==> src/rtl/mu_mem_arbiter_if.sv <==
// Bus bundle for mu_mem_arbiter: IF and D requester handshakes plus the shared memory port.
// The slave modport is the arbiter's view; the master modport is the requester/memory side.
interface mu_mem_arbiter_if #(
   parameter int DATA_WIDTH = 32
);
   logic                  if_req_i;
   logic [DATA_WIDTH-1:0] if_addr_i;
   logic                  if_gnt_o;
   logic                  if_rvalid_o;
   logic [DATA_WIDTH-1:0] if_rdata_o;

   logic                  d_req_i;
   logic                  d_we_i;
   logic [DATA_WIDTH-1:0] d_addr_i;
   logic [DATA_WIDTH-1:0] d_wdata_i;
   logic                  d_gnt_o;
   logic                  d_rvalid_o;
   logic [DATA_WIDTH-1:0] d_rdata_o;
   logic                  d_err_o;

   logic                  mem_we_o;
   logic [DATA_WIDTH-1:0] mem_addr_o;
   logic [DATA_WIDTH-1:0] mem_wdata_o;
   logic [DATA_WIDTH-1:0] mem_rdata_i;
   logic                  busy_o;

   modport slave (
      input  if_req_i, if_addr_i,
      output if_gnt_o, if_rvalid_o, if_rdata_o,
      input  d_req_i, d_we_i, d_addr_i, d_wdata_i,
      output d_gnt_o, d_rvalid_o, d_rdata_o, d_err_o,
      output mem_we_o, mem_addr_o, mem_wdata_o,
      input  mem_rdata_i,
      output busy_o
   );

   modport master (
      output if_req_i, if_addr_i,
      input  if_gnt_o, if_rvalid_o, if_rdata_o,
      output d_req_i, d_we_i, d_addr_i, d_wdata_i,
      input  d_gnt_o, d_rvalid_o, d_rdata_o, d_err_o,
      input  mem_we_o, mem_addr_o, mem_wdata_o,
      output mem_rdata_i,
      input  busy_o
   );
endinterface

==> src/rtl/mu_mem_arbiter.sv <==
// Round-robin IF/D arbiter for one memory port: IDLE->ACC->RESP, gnt at N+1, rvalid at N+2.
// Backpressure: requesters hold req until gnt; loser keeps req high and is served next; ROM stores error out.
module mu_mem_arbiter #(
   parameter int                    DATA_WIDTH = 32,
   parameter logic [DATA_WIDTH-1:0] ROM_LIMIT  = 32'h1000_0000
) (
   input  logic               clk,
   input  logic               rst_n,
   mu_mem_arbiter_if.slave    bus
);

   typedef enum logic [1:0] {IDLE, ACC, RESP} state_t;

   localparam logic WIN_IF = 1'b0;
   localparam logic WIN_D  = 1'b1;

   state_t                state_q,     state_d;
   logic                  last_win_q,  last_win_d;
   logic                  win_q,       win_d;
   logic                  we_q,        we_d;
   logic [DATA_WIDTH-1:0] mem_addr_q,  mem_addr_d;
   logic [DATA_WIDTH-1:0] mem_wdata_q, mem_wdata_d;
   logic                  mem_we_q,    mem_we_d;
   logic                  if_gnt_q,    if_gnt_d;
   logic                  d_gnt_q,     d_gnt_d;
   logic                  if_rvalid_q, if_rvalid_d;
   logic                  d_rvalid_q,  d_rvalid_d;
   logic                  d_err_q,     d_err_d;
   logic [DATA_WIDTH-1:0] if_rdata_q,  if_rdata_d;
   logic [DATA_WIDTH-1:0] d_rdata_q,   d_rdata_d;
   logic                  busy_q,      busy_d;

   logic                  pick;
   logic [DATA_WIDTH-1:0] pick_addr;
   logic                  pick_we;

   always_comb begin
      state_d     = state_q;
      last_win_d  = last_win_q;
      win_d       = win_q;
      we_d        = we_q;
      mem_addr_d  = mem_addr_q;
      mem_wdata_d = mem_wdata_q;
      mem_we_d    = 1'b0;
      if_gnt_d    = 1'b0;
      d_gnt_d     = 1'b0;
      if_rvalid_d = 1'b0;
      d_rvalid_d  = 1'b0;
      d_err_d     = 1'b0;
      if_rdata_d  = if_rdata_q;
      d_rdata_d   = d_rdata_q;
      busy_d      = busy_q;

      // Under contention the side that did not win last time goes first.
      if (bus.if_req_i && bus.d_req_i) begin
         pick = (last_win_q == WIN_D) ? WIN_IF : WIN_D;
      end else begin
         pick = bus.d_req_i ? WIN_D : WIN_IF;
      end
      pick_addr = (pick == WIN_D) ? bus.d_addr_i : bus.if_addr_i;
      pick_we   = (pick == WIN_D) ? bus.d_we_i : 1'b0;

      case (state_q)
         IDLE: begin
            if (bus.if_req_i || bus.d_req_i) begin
               if (bus.if_req_i && bus.d_req_i) begin
                  last_win_d = pick;
               end
               win_d       = pick;
               we_d        = pick_we;
               mem_addr_d  = pick_addr;
               mem_wdata_d = (pick == WIN_D) ? bus.d_wdata_i : '0;
               mem_we_d    = pick_we && (pick_addr >= ROM_LIMIT);
               if_gnt_d    = (pick == WIN_IF);
               d_gnt_d     = (pick == WIN_D);
               busy_d      = 1'b1;
               state_d     = ACC;
            end
         end
         ACC: begin
            // Read data is sampled before the RAM commits, so stores see the old word.
            if (win_q == WIN_D) begin
               d_rdata_d  = bus.mem_rdata_i;
               d_rvalid_d = 1'b1;
               d_err_d    = we_q && (mem_addr_q < ROM_LIMIT);
            end else begin
               if_rdata_d  = bus.mem_rdata_i;
               if_rvalid_d = 1'b1;
            end
            state_d = RESP;
         end
         RESP: begin
            busy_d  = 1'b0;
            state_d = IDLE;
         end
         default: begin
            busy_d  = 1'b0;
            state_d = IDLE;
         end
      endcase
   end

   always_ff @(posedge clk or negedge rst_n) begin
      if (!rst_n) begin
         state_q     <= IDLE;
         last_win_q  <= WIN_D;
         win_q       <= WIN_IF;
         we_q        <= 1'b0;
         mem_addr_q  <= '0;
         mem_wdata_q <= '0;
         mem_we_q    <= 1'b0;
         if_gnt_q    <= 1'b0;
         d_gnt_q     <= 1'b0;
         if_rvalid_q <= 1'b0;
         d_rvalid_q  <= 1'b0;
         d_err_q     <= 1'b0;
         if_rdata_q  <= '0;
         d_rdata_q   <= '0;
         busy_q      <= 1'b0;
      end else begin
         state_q     <= state_d;
         last_win_q  <= last_win_d;
         win_q       <= win_d;
         we_q        <= we_d;
         mem_addr_q  <= mem_addr_d;
         mem_wdata_q <= mem_wdata_d;
         mem_we_q    <= mem_we_d;
         if_gnt_q    <= if_gnt_d;
         d_gnt_q     <= d_gnt_d;
         if_rvalid_q <= if_rvalid_d;
         d_rvalid_q  <= d_rvalid_d;
         d_err_q     <= d_err_d;
         if_rdata_q  <= if_rdata_d;
         d_rdata_q   <= d_rdata_d;
         busy_q      <= busy_d;
      end
   end

   assign bus.if_gnt_o    = if_gnt_q;
   assign bus.if_rvalid_o = if_rvalid_q;
   assign bus.if_rdata_o  = if_rdata_q;
   assign bus.d_gnt_o     = d_gnt_q;
   assign bus.d_rvalid_o  = d_rvalid_q;
   assign bus.d_rdata_o   = d_rdata_q;
   assign bus.d_err_o     = d_err_q;
   assign bus.mem_we_o    = mem_we_q;
   assign bus.mem_addr_o  = mem_addr_q;
   assign bus.mem_wdata_o = mem_wdata_q;
   assign bus.busy_o      = busy_q;

endmodule

==> src/flat_wrapper.sv <==
// flat-port wrapper written by rule: the top's interface ports become plain ports
module mu_mem_arbiter_flat 
#(
   parameter int                    DATA_WIDTH = 32,
   parameter logic [DATA_WIDTH-1:0] ROM_LIMIT  = 32'h1000_0000
)
  (clk, rst_n, bus_if_req_i, bus_if_addr_i, bus_if_gnt_o, bus_if_rvalid_o, bus_if_rdata_o, bus_d_req_i, bus_d_we_i, bus_d_addr_i, bus_d_wdata_i, bus_d_gnt_o, bus_d_rvalid_o, bus_d_rdata_o, bus_d_err_o, bus_mem_we_o, bus_mem_addr_o, bus_mem_wdata_o, bus_mem_rdata_i, bus_busy_o);
  mu_mem_arbiter_if #(.DATA_WIDTH(DATA_WIDTH)) bus_i ();
  input  logic clk;
  input  logic rst_n;
  input wire logic [$bits(bus_i.if_req_i)-1:0] bus_if_req_i;
  input wire logic [$bits(bus_i.if_addr_i)-1:0] bus_if_addr_i;
  output wire logic [$bits(bus_i.if_gnt_o)-1:0] bus_if_gnt_o;
  output wire logic [$bits(bus_i.if_rvalid_o)-1:0] bus_if_rvalid_o;
  output wire logic [$bits(bus_i.if_rdata_o)-1:0] bus_if_rdata_o;
  input wire logic [$bits(bus_i.d_req_i)-1:0] bus_d_req_i;
  input wire logic [$bits(bus_i.d_we_i)-1:0] bus_d_we_i;
  input wire logic [$bits(bus_i.d_addr_i)-1:0] bus_d_addr_i;
  input wire logic [$bits(bus_i.d_wdata_i)-1:0] bus_d_wdata_i;
  output wire logic [$bits(bus_i.d_gnt_o)-1:0] bus_d_gnt_o;
  output wire logic [$bits(bus_i.d_rvalid_o)-1:0] bus_d_rvalid_o;
  output wire logic [$bits(bus_i.d_rdata_o)-1:0] bus_d_rdata_o;
  output wire logic [$bits(bus_i.d_err_o)-1:0] bus_d_err_o;
  output wire logic [$bits(bus_i.mem_we_o)-1:0] bus_mem_we_o;
  output wire logic [$bits(bus_i.mem_addr_o)-1:0] bus_mem_addr_o;
  output wire logic [$bits(bus_i.mem_wdata_o)-1:0] bus_mem_wdata_o;
  input wire logic [$bits(bus_i.mem_rdata_i)-1:0] bus_mem_rdata_i;
  output wire logic [$bits(bus_i.busy_o)-1:0] bus_busy_o;
  assign bus_i.if_req_i = bus_if_req_i;
  assign bus_i.if_addr_i = bus_if_addr_i;
  assign bus_if_gnt_o = bus_i.if_gnt_o;
  assign bus_if_rvalid_o = bus_i.if_rvalid_o;
  assign bus_if_rdata_o = bus_i.if_rdata_o;
  assign bus_i.d_req_i = bus_d_req_i;
  assign bus_i.d_we_i = bus_d_we_i;
  assign bus_i.d_addr_i = bus_d_addr_i;
  assign bus_i.d_wdata_i = bus_d_wdata_i;
  assign bus_d_gnt_o = bus_i.d_gnt_o;
  assign bus_d_rvalid_o = bus_i.d_rvalid_o;
  assign bus_d_rdata_o = bus_i.d_rdata_o;
  assign bus_d_err_o = bus_i.d_err_o;
  assign bus_mem_we_o = bus_i.mem_we_o;
  assign bus_mem_addr_o = bus_i.mem_addr_o;
  assign bus_mem_wdata_o = bus_i.mem_wdata_o;
  assign bus_i.mem_rdata_i = bus_mem_rdata_i;
  assign bus_busy_o = bus_i.busy_o;
  mu_mem_arbiter #(.DATA_WIDTH(DATA_WIDTH), .ROM_LIMIT(ROM_LIMIT)) u_core (.clk(clk), .rst_n(rst_n), .bus(bus_i));
endmodule
==> config.mk <==
export PLATFORM = asap7
export DESIGN_NAME = mu_mem_arbiter_flat
export DESIGN_NICKNAME = d
export VERILOG_FILES = /design/src/rtl/mu_mem_arbiter_if.sv /design/src/rtl/mu_mem_arbiter.sv /design/src/flat_wrapper.sv
export SDC_FILE = /design/constraint.sdc
export NUM_CORES = 1
export LEC_CHECK = 0
export BUFFER_PORTS_ARGS = -buffer_cell BUFx2_ASAP7_75t_R
export CELL_PAD_IN_SITES_DETAIL_PLACEMENT = 1
export CELL_PAD_IN_SITES_GLOBAL_PLACEMENT = 1
export CORE_UTILIZATION = 42
export CORNER = BC
export CTS_CLUSTER_DIAMETER = 30
export DETAILED_ROUTE_END_ITERATION = 6
export GPL_ROUTABILITY_DRIVEN = 1
export PLACE_DENSITY = 0.93
export SYNTH_ARGS = -nofsm -noshare
export SYNTH_HDL_FRONTEND = slang
export SYNTH_SLANG_ARGS = --single-unit
==> constraint.sdc <==
# times in ps, capacitances in fF
create_clock -name clk -period 430 [get_ports clk]
set_input_delay 21.5 -clock clk [delete_from_list [all_inputs] [get_ports clk]]
set_output_delay 21.5 -clock clk [all_outputs]
set_load 5 [all_outputs]
* Yosys cells after proc, flatten, opt, wreduce, memory -nomap -nowiden
Index checks and enable logic that the tools add are counted.
Word-level totals: memories kept 0, flip-flop bits (word level) 140, memory bits (read-only) 0, latch bits 0, bits of input ports 133, memory bits (writable) 0
Cells by class: equal/unequal tests 2, order comparisons 2, reductions and logical operators 10, $mul 0, div/mod/pow operators 0, mux-type cells 22, bitwise logic cells 3, add/sub/neg operators 0, shift operators 0
Operator list (number):
- $mux W32 | 2
- $ge A32 B29 Y1 const B | 1
- $lt A32 B29 Y1 const B | 1
- $mux W1 | 17
- $reduce_and A2 Y1 | 4
- $pmux W2 S2 | 1
- $logic_and A1 B1 Y1 | 3
- $not A1 Y1 | 3
- $reduce_and A3 Y1 | 1
- $eq A2 B1 Y1 const B | 1
- $logic_not A2 Y1 | 1
- $mux W2 | 1
- $ne A2 B1 Y1 const B | 1
- $pmux W1 S2 | 1
- $logic_or A1 B1 Y1 | 1

* Depth between registers and ports, before layout
Gate-level depths: netlist (run 1).
depth after elaboration 7, gate-level depth with buffers 6

* Least setup slack after synthesis (run 1)
OpenSTA, ideal clock, no wires.
path kind flip-flop to flip-flop, start point register u_core.state_q[1], end point register u_core.mem_addr_q[10], in the netlist u_core.bus.mem_addr_o[10], slack 266.1 ps, data arrival time 149.1 ps, setup time 14.8 ps, stages on the path, launching flop included 6, path through DFFASRHQNx1 AND2x4 AND3x2 BUFx2 BUFx3 AO222x2
On the way: longest elaborated chain between the ends 2
RTL lines:
- from (decl) | line mu_mem_arbiter.sv:17 | state_t state_q, state_d;
- from (signal assigned) | line mu_mem_arbiter.sv:121 | state_q <= state_d;
- $logic_not A2 Y1 | line mu_mem_arbiter.sv:63 | case (state_q)
- $reduce_and A2 Y1 (no line)
- to (signal assigned) | line mu_mem_arbiter.sv:125 | mem_addr_q <= mem_addr_d;
- to (decl) | line mu_mem_arbiter.sv:21 | logic [DATA_WIDTH-1:0] mem_addr_q, mem_addr_d;
No other way between the ends. A chain may end at the register's enable or synchronous reset.

* Final worst setup path (run 1)
start point register u_core.state_q[1], end point register u_core.mem_addr_q[27], in the netlist u_core.bus.mem_addr_o[27]
The elaborated chain is that of the path after synthesis.

==> impl_metrics.tcl, run 1 <==
set metrics [dict create \
    status "finished clean" \
    multiInputGateArea_um2 23.1 \
    criticalPathCategory "reg2reg" \
    fin_total_pwr_mw 3.12 \
    fillerInstances 1692 \
    first_global_vias 8079 \
    cts_tree "built" \
    ys_seq_elements 140 \
    synth.lib_cells_used.distinct 25 \
    routed_via_density 6.76 \
    rsz0062_at_grt "no" \
    numCtsBuffers 17 \
    max-slew-margin-rel_pct 31.0 \
    cp_max_fo 38 \
    maxUsedRoutingLayer "M5" \
    die_y_um 16.3 \
    max_freq_mhz 3280 \
    min_path_type "in2async" \
    clock_latency_ps 62 \
    yosysSeqAreaShare_pct 61.9 \
    drive_above_1_share_pct 53.3 \
    worstPathRequired_ps 486 \
    drt-pass1-iter-count 4 \
    cts.sinks 140 \
    synth_comb_area_leader "compound AO/OA/AOI/OAI gates" \
    m2Wirelength_um 1080 \
    final_antenna_net_count 0 \
    drcViolationCount 0 \
    ctsResizeCount 0 \
    timing.final.crit_share_pct 70.8 \
    via_count 9311 \
    setup_viol 0 \
    rows 52 \
    fin_ws_ps 125 \
    syn_area_um2 85.8 \
    cts_max_level 4 \
    fin_util_pct 70.3 \
    cp_num_buf_inv 2 \
    power_density_nw_per_um2 22200 \
    wire_per_inst_um 2.81 \
    final_cell_mix "BUFx2 (597), INVx1 (142), DFFASRHQNx1 (140), TIEHIx1 (140), AO21x1 (68)" \
    end_kind "flop" \
    clk_path_buf_depth 2 \
    yosysTopAreaCell "DFFASRHQNx1" \
    start_kind "flop" \
    postCtsSetupBuffers 0 \
    synthAdderAreaFrac_pct 0 \
    synth.area.top_cells "DFFASRHQNx1 (62%), INVx1 (7.2%), AO21x1 (6.9%)" \
    first_iter_violations 211 \
    avgSynthCellArea_um2 0.159 \
    dp_slack_ps 174 \
    synth_top_cell_area_share_pct 61.9 \
    seq_area_um2 53.1 \
    grt_max_degree 86 \
    synthSimpleGateAreaFrac_pct 8.29 \
    clock-root-buffer "BUFx4" \
    path_clk_slew_ps 12 \
    gp_congestion 0.566 \
    slowest_stage "OAI21x1" \
    synth_cells 541 \
    port_buffers 267 \
    fin_crit_ps 305 \
    drv_cap 0 \
    area_delta_synth_final_pct 63.9 \
    hold_buffers 211 \
    synth-warning-count 1 \
    power.leakage_nw 62.7 \
    crit_arrival_ps 361 \
    slew_violations 0 \
    die_w_um 16.3 \
    overflow 0 \
    die_area_um2 265 \
    dr_wl_m3_um 1980 \
    final_common_cell "BUFx2" \
    synth-xor-area-share_pct 0.187 \
    cp_top_family "compound AO/OA/AOI/OAI gates" \
    skew_ps 3.79 \
    initial_core_util_pct 42.9 \
    drt-total-wl_um 3860 \
    wl_m4_um 596 \
    synth-compound-area-share_pct 18.4 \
    path_cells "AND2x4, OAI21x1, BUFx3, AO222x2, BUFx2" \
    tns_ps 0 \
    top_level_ports 268 \
    core_um2 200 \
    place_hpwl_um 1790 \
    critical_path.max_stage_delay_ps 76 \
    finalHoldViolations 0 \
    grt_pass1_wl_um 4720 \
    layout.nets 1394 \
    grt_usage_pct 14.4 \
    worst_slew_pin_slew_ps 221 \
    antenna_cells 0 \
    ir_worst_vdd_v 0.00640 \
]
flip-flops by register name (all words and copies together) (netlist names):
register                cells
u_core.bus.busy_o           1
u_core.bus.d_err_o          1
u_core.bus.d_gnt_o          1
u_core.bus.d_rdata_o       32
u_core.bus.d_rvalid_o       1
u_core.bus.if_gnt_o         1
u_core.bus.if_rdata_o      32
u_core.bus.if_rvalid_o      1
u_core.bus.mem_addr_o      32
u_core.bus.mem_wdata_o     32
u_core.bus.mem_we_o         1
u_core.last_win_q           1
u_core.state_q              2
u_core.we_q                 1
u_core.win_q                1
worst paths after layout:
| check | end | slack, ps | cells past startpoint | startpoint |
|---|---|---|---|---|
| worst max-delay path | u_core.bus.mem_addr_o[27] | 125 | 5 | u_core.state_q[1] |
| worst min-delay path | u_core.bus.d_rdata_o[9] | 0.4 | 2 | rst_n |
| worst max register to register | u_core.bus.mem_addr_o[27] | 125 | 5 | u_core.state_q[1] |
| worst min register to register | u_core.bus.d_err_o | 47 | 1 | u_core.bus.mem_addr_o[30] |
| max in group asynchronous | u_core.bus.mem_wdata_o[26] | 306 | 3 | rst_n |
| min in group clk | u_core.bus.mem_addr_o[26] | 2 | 4 | bus_d_addr_i[26] |
power by group:
| part | internal [mW] | total [mW] | switching (mW) |
|---|---|---|---|
| Combinational | 0.722 | 1.70 | 0.978 |
| Sequential | 0.784 | 0.908 | 0.124 |
| Clock | 0.300 | 0.515 | 0.215 |
| Total | 1.81 | 3.12 | 1.32 |
cell type report:
class	count	share of cell area, %
Sequential cell	140	37.7
Timing Repair Buffer	600	31.2
Multi-Input combinational cell	219	16.4
Inverter	143	4.46
Tie cell	140	4.35
Clock buffer	23	3.19
Tap cell	104	2.16
Clock inverter	8	0.477
through the flow:
step / hold WS (ps) / std cells / cell area (um2)
3_5_place_dp: 34.3 / 1016 / 111
3_3_place_gp: 33.9 / 1016 / 111
6_report: 0.416 / 1377 / 141
5_1_grt: -0.470 / 1377 / 141
2_1_floorplan: -4.29 / 680 / 91.9
4_1_cts: -24.1 / 1258 / 132
kinds of logic after synthesis:
logic type | count (synthesis)
buf+inv | 181
flops | 140
compound gates | 138
simple gates | 80
xor+xnor | 1
other cells | 1
per-layer routing:
metal,track usage (%),vias up
M1,-,3084
M4,6.77,182
M7,0,-
M5,4.51,0
M3,30.5,1074
M2,28.6,4971
M6,0,0
worst register-to-register path, stage delays in order, from the launching register on:
cell,delay (ps)
DFFASRHQNx1,54
AND2x4,31
OAI21x1,89
BUFx3,55
AO222x2,56
BUFx2,15
Yosys cell counts (all sizes together):
master	instances
AO21	68
OR2	1
OR4	1
BUF	38
OAI21	2
NAND2	2
INV	143
DFFASRHQN	140
XNOR2	1
NOR2	32
AO222	28
TIEHI	1
AND4	2
OA22	4
OA21	3
OR3	1
AO32	33
AND2	7
AND3	34
(Power assumes the default switching activity.)
==> run 2: changes to the inputs <==
--- a/config.mk
+++ b/config.mk
@@ -8,12 +8,12 @@
 export BUFFER_PORTS_ARGS = -buffer_cell BUFx2_ASAP7_75t_R
 export CELL_PAD_IN_SITES_DETAIL_PLACEMENT = 1
 export CELL_PAD_IN_SITES_GLOBAL_PLACEMENT = 1
-export CORE_UTILIZATION = 42
+export CORE_UTILIZATION = 35
 export CORNER = BC
 export CTS_CLUSTER_DIAMETER = 30
 export DETAILED_ROUTE_END_ITERATION = 6
 export GPL_ROUTABILITY_DRIVEN = 1
-export PLACE_DENSITY = 0.93
+export PLACE_DENSITY = 0.84
 export SYNTH_ARGS = -nofsm -noshare
 export SYNTH_HDL_FRONTEND = slang
 export SYNTH_SLANG_ARGS = --single-unit
==> constraint.sdc (replaced) <==
# times in ps, capacitances in fF
create_clock -name clk -period 262 [get_ports clk]
set_input_delay 13.1 -clock clk [delete_from_list [all_inputs] [get_ports clk]]
set_output_delay 13.1 -clock clk [all_outputs]
set_load 5 [all_outputs]
==> run 2 against run 1 <==
  * Sequential power up 63%
  * Utilization down 8.7 points
  * Worst hold slack better by 2.8 ps
  * Sequential share of layout area down 1.8 points
  * Clock power up 67%
  * Critical path type unchanged
  * Critical endpoint is now u_core.bus.mem_addr_o[9]
==> impl_metrics.tcl, run 2 (synthesis results as in run 1) <==
set metrics [dict create \
    max_freq_mhz 4150 \
    die_w_um 17.7 \
    wire_per_inst_um 2.61 \
    hold_buffers 214 \
    port_buffers 267 \
    initial_core_util_pct 35.7 \
    ctsResizeCount 0 \
    cts.sinks 140 \
    fin_total_pwr_mw 5.17 \
    cts_tree "built" \
    clock-root-buffer "BUFx4" \
    m2Wirelength_um 1130 \
    dpl-instance-area_um2 113 \
    fin_hold_ws_ps 3.19 \
    start_kind "flop" \
    overflow 0 \
    clk_path_buf_depth 2 \
    place_hpwl_um 1770 \
    numCtsBuffers 17 \
    drv_cap 0 \
    cp_max_fo 30 \
    core_um2 240 \
    path_clk_slew_ps 17 \
    whs_endpoint "u_core.bus.mem_addr_o[4]" \
    timing.final.crit_share_pct 92.1 \
    final_antenna_net_count 0 \
    worstPathRequired_ps 318 \
    top_level_ports 268 \
    power.leakage_nw 67.2 \
    worst_slew_pin_slew_ps 178 \
    hold_start "bus_if_addr_i[4]" \
    grt_max_degree 53 \
    rsz0062_at_grt "no" \
    fin_crit_ps 241 \
    area_delta_synth_final_pct 72.2 \
    power_density_nw_per_um2 35000 \
    tns_ps 0 \
    first_global_vias 8114 \
    status "finished clean" \
    drt-total-wl_um 3850 \
    routed_via_density 6.46 \
    layout.nets 1481 \
    drt-pass1-iter-count 4 \
    first_iter_violations 346 \
    setup_viol 0 \
    grt_usage_pct 11.9 \
    die_area_um2 312 \
    final_area_um2 148 \
    criticalPathCategory "reg2reg" \
    final_cell_mix "BUFx2 (675), INVx1 (142), DFFASRHQNx1 (140), TIEHIx1 (140), AO21x1 (68)" \
    gp_congestion 0.555 \
    cts_max_level 4 \
    hold_depth 5 \
    r2r-start "u_core.state_q[1]" \
    r2r_setup_slack_ps 21 \
    final_common_cell "BUFx2" \
    drive_above_1_share_pct 56.3 \
    via_count 9528 \
    crit_arrival_ps 298 \
    max-slew-margin-rel_pct 44.4 \
    slew_violations 0 \
    postCtsSetupBuffers 0 \
    end_kind "flop" \
    clock_latency_ps 63 \
    rr_worst_depth 5 \
    rows 57 \
    ir_worst_vdd_v 0.0103 \
    dr_wl_m3_um 1960 \
    grt_pass1_wl_um 4550 \
    r2r-end "u_core.bus.mem_addr_o[9]" \
    min_path_type "in2reg" \
    drcViolationCount 0 \
    wl_m4_um 596 \
    finalHoldViolations 0 \
    die_y_um 17.7 \
    antenna_cells 0 \
    skew_ps 3.42 \
]
## run 2: cell count changes in the layout (fill, tap and decap cells not counted), sizes merged
| cell | previous run | this run |
|---|---|---|
| BUF | 623 | 709 |
| INV | 151 | 153 |
## run 2: per-stage QoR
stage	setup slack (ps)	instances	util (%)
floorplan	98.1	680	-
global placement	53.7	1034	46.9
detailed placement	53.2	1034	46.9
CTS	38.6	1280	55.6
global route	19.9	1475	61.5
finish	20.8	1475	61.5
## run 2: where the power goes
group          internal [mW]  total [mW]  switching, mW
Clock                  0.494       0.858          0.363
Sequential              1.29        1.48          0.195
Combinational           1.22        2.83           1.61
## run 2: worst max-delay path by stage
stage,depth (start not counted),slack [ps],endpoint,from
after floorplan,5,98,u_core.bus.mem_addr_o[10],u_core.state_q[1]
after global placement,4,54,u_core.bus.mem_addr_o[16],u_core.state_q[1]
after detailed placement,4,53,u_core.bus.mem_addr_o[15],u_core.state_q[1]
after CTS,5,39,u_core.bus.mem_addr_o[11],u_core.state_q[1]
after global routing,5,20,u_core.bus.mem_addr_o[9],u_core.state_q[1]
final,5,21,u_core.bus.mem_addr_o[9],u_core.state_q[1]
## run 2: routing by layer
layer / part of all wire (%) / track usage [%] / vias up
M3: 51 / 24.5 / 1014
M2: 29 / 23.8 / 5087
M5: 4.2 / 3.62 / 2
M7: 0 / 0 / -
M6: 0 / 0 / 0
M1: - / - / 3259
M4: 15 / 6.39 / 166
## run 2: area by class of cell
| cell class | instances | area, um2 |
|---|---|---|
| inverters | 143 | 6.27 |
| flip-flops and latches | 140 | 53.1 |
| repair buffers | 687 | 50.5 |
| fillers | 1937 | 92.4 |
| clock buffers | 22 | 4.42 |
| clock inverters | 10 | 0.904 |
| multi-input cells | 219 | 23.1 |
| well taps | 114 | 3.32 |
| tie cells | 140 | 6.12 |
## run 2: critical path, cell delays in order, from the launching register on
cell         delay [ps]
DFFASRHQNx1          54
AND2x4               31
BUFx3                29
AND2x2               51
AO222x2              43
BUFx2                15
==> run 3: changes to the inputs <==
--- a/config.mk
+++ b/config.mk
@@ -5,6 +5,7 @@
 export SDC_FILE = /design/constraint.sdc
 export NUM_CORES = 1
 export LEC_CHECK = 0
+export ABC_CLOCK_PERIOD_IN_PS = 262
 export BUFFER_PORTS_ARGS = -buffer_cell BUFx2_ASAP7_75t_R
 export CELL_PAD_IN_SITES_DETAIL_PLACEMENT = 1
 export CELL_PAD_IN_SITES_GLOBAL_PLACEMENT = 1
@@ -14,6 +15,7 @@
 export DETAILED_ROUTE_END_ITERATION = 6
 export GPL_ROUTABILITY_DRIVEN = 1
 export PLACE_DENSITY = 0.84
+export RECOVER_POWER = 100
 export SYNTH_ARGS = -nofsm -noshare
 export SYNTH_HDL_FRONTEND = slang
 export SYNTH_SLANG_ARGS = --single-unit
==> constraint.sdc (replaced) <==
# times in ps, capacitances in fF
create_clock -name clk -period 262 [get_ports clk]
set_input_delay 78.6 -clock clk [delete_from_list [all_inputs] [get_ports clk]]
set_output_delay 78.6 -clock clk [all_outputs]
set_load 5 [all_outputs]
==> run 3 against run 2 <==
  * Sequential power fell by 3%
  * Non-clock buffer count down 409
  * Utilization is 13 points lower
  * Register-to-register slack lost 7 ps
  * Clock skew rose by 2.4 ps
==> impl_metrics.tcl, run 3 (synthesis results as in run 1) <==
set metrics [dict create \
    power.leakage_nw 48.2 \
    rr_worst_depth 5 \
    path_cells "AND2x2, OAI21x1, BUFx3, INVx2, OA22x2" \
    cts_tree "built" \
    endpoint "u_core.bus.mem_addr_o[28]" \
    layout.nets 1072 \
    end_kind "flop" \
    cp_max_fo 42 \
    min_path_type "in2reg" \
    drive_above_1_share_pct 37.3 \
    overflow 0 \
    path_clk_slew_ps 13 \
    wire_per_inst_um 2.21 \
    die_w_um 17.7 \
    drcViolationCount 0 \
    numCtsBuffers 17 \
    skew_ps 5.82 \
    drt-total-wl_um 2350 \
    cts_max_level 4 \
    slowest_stage "DFFASRHQNx1" \
    drt-pass1-iter-count 4 \
    fin_total_pwr_mw 4.46 \
    first_iter_violations 216 \
    grt_util_m3_pct 16.5 \
    m4_usage_pct 6.79 \
    first_global_vias 6559 \
    fin_hold_ws_ps 27.6 \
    final_antenna_net_count 0 \
    r2r-end "u_core.bus.mem_addr_o[28]" \
    initial_core_util_pct 35.7 \
    slew_violations 0 \
    r2r-start "u_core.state_q[1]" \
    setup_viol 0 \
    critical_path.max_stage_delay_ps 50 \
    place_hpwl_um 1770 \
    final_common_cell "BUFx2" \
    grt_busiest_layer "M2" \
    port_buffers 267 \
    status "finished clean" \
    routed_via_density 6.40 \
    drv_cap 0 \
    finalHoldViolations 0 \
    via_count 6812 \
    start_kind "flop" \
    worstPathRequired_ps 307 \
    crit_arrival_ps 293 \
    clock-root-buffer "BUFx4" \
    fin_crit_ps 248 \
    postCtsSetupBuffers 0 \
    worst_slew_pin_slew_ps 118 \
    max_freq_mhz 4040 \
    final_cell_mix "BUFx2 (276), INVx1 (142), DFFASRHQNx1 (140), TIEHIx1 (140), AO21x1 (68)" \
    r2r_setup_slack_ps 14 \
    grt_usage_pct 9.08 \
    timing.final.crit_share_pct 94.6 \
    die_y_um 17.7 \
    hold_buffers 0 \
    grt_use_m2_pct 19.6 \
    antenna_cells 0 \
    cts.sinks 140 \
    rows 57 \
    clk_path_buf_depth 2 \
    ir_worst_vdd_v 0.0111 \
    ctsResizeCount 0 \
    area_delta_synth_final_pct 36.7 \
    max-slew-margin-rel_pct 63.0 \
    startpoint "u_core.state_q[1]" \
    top_level_ports 268 \
    power_density_nw_per_um2 38000 \
    clock_latency_ps 63 \
    criticalPathCategory "reg2reg" \
    core_um2 240 \
    tns_ps 0 \
    rsz0062_at_grt "no" \
    grt_pass1_wl_um 3540 \
    die_area_um2 312 \
    gp_congestion 0.558 \
    grt_max_degree 60 \
]
==> run 3: changes by cell type in the layout (fill, tap and decap cells not counted) <==
cell | previous run | this run
AND2x2 | 6 | 7
AND2x4 | 1 | 0
AND3x1 | 32 | 33
AND3x2 | 2 | 1
BUFx12 | 3 | 1
BUFx2 | 675 | 276
BUFx3 | 7 | 1
BUFx6f | 5 | 2
BUFx8 | 2 | 1
CKINVDCx5p33 | 0 | 1
INVx4 | 4 | 5
INVx5 | 4 | 3
==> run 3: how the worst min path moves through the flow <==
stage,startpoint,end,slack (ps),cells after the start
after floorplan,u_core.bus.mem_addr_o[30],u_core.bus.d_err_o,39,1
after global placement,u_core.bus.mem_addr_o[30],u_core.bus.d_err_o,42,1
after detailed placement,u_core.bus.mem_addr_o[30],u_core.bus.d_err_o,42,1
after CTS,rst_n,u_core.bus.d_rdata_o[8],25,1
after global routing,bus_d_we_i,u_core.bus.mem_we_o,23,2
final,bus_d_we_i,u_core.bus.mem_we_o,28,2
==> run 3: critical path, delay by kind of cell, from the launching register on <==
family                 cells  cell delay [ps]
AO/OA/AOI/OAI              2               42
buffers and inverters      2               59
flip-flops                 1               50
AND/OR/NAND/NOR            1               45
==> run 3: metrics by stage <==
step	setup WS [ps]	utilization, %	area, um2	std cells
floorplan	78.4	-	91.9	680
global placement	45.9	46.9	113	1034
detailed placement	42.9	46.9	113	1034
CTS	42.4	49.0	118	1065
global route	21.3	48.8	117	1065
finish	14.2	48.8	117	1065
==> run 3: per-layer routing <==
metal,wire length (um),part of all wire [%]
M7,0,0
M6,0,0
M5,101,4.3
M4,420,18
M3,1020,43
M2,805,34
==> run 3: layout make-up <==
class,instances,area (um2)
clock inverters,11,1.21
clock buffers,20,3.85
flip-flops and latches,140,53.1
inverters,143,6.27
well taps,114,3.32
tie cells,140,6.12
fillers,1612,123
multi-input cells,219,23.0
repair buffers,278,20.4
==> run 3: where the power goes <==
| group | total [mW] | switching (mW) | leakage, nW | internal (mW) |
|---|---|---|---|---|
| clock network | 0.784 | 0.350 | 4.39 | 0.434 |
| logic | 2.23 | 1.38 | 28.0 | 0.855 |
| registers | 1.44 | 0.159 | 15.8 | 1.29 |
| total | 4.46 | 1.88 | 48.2 | 2.57 |
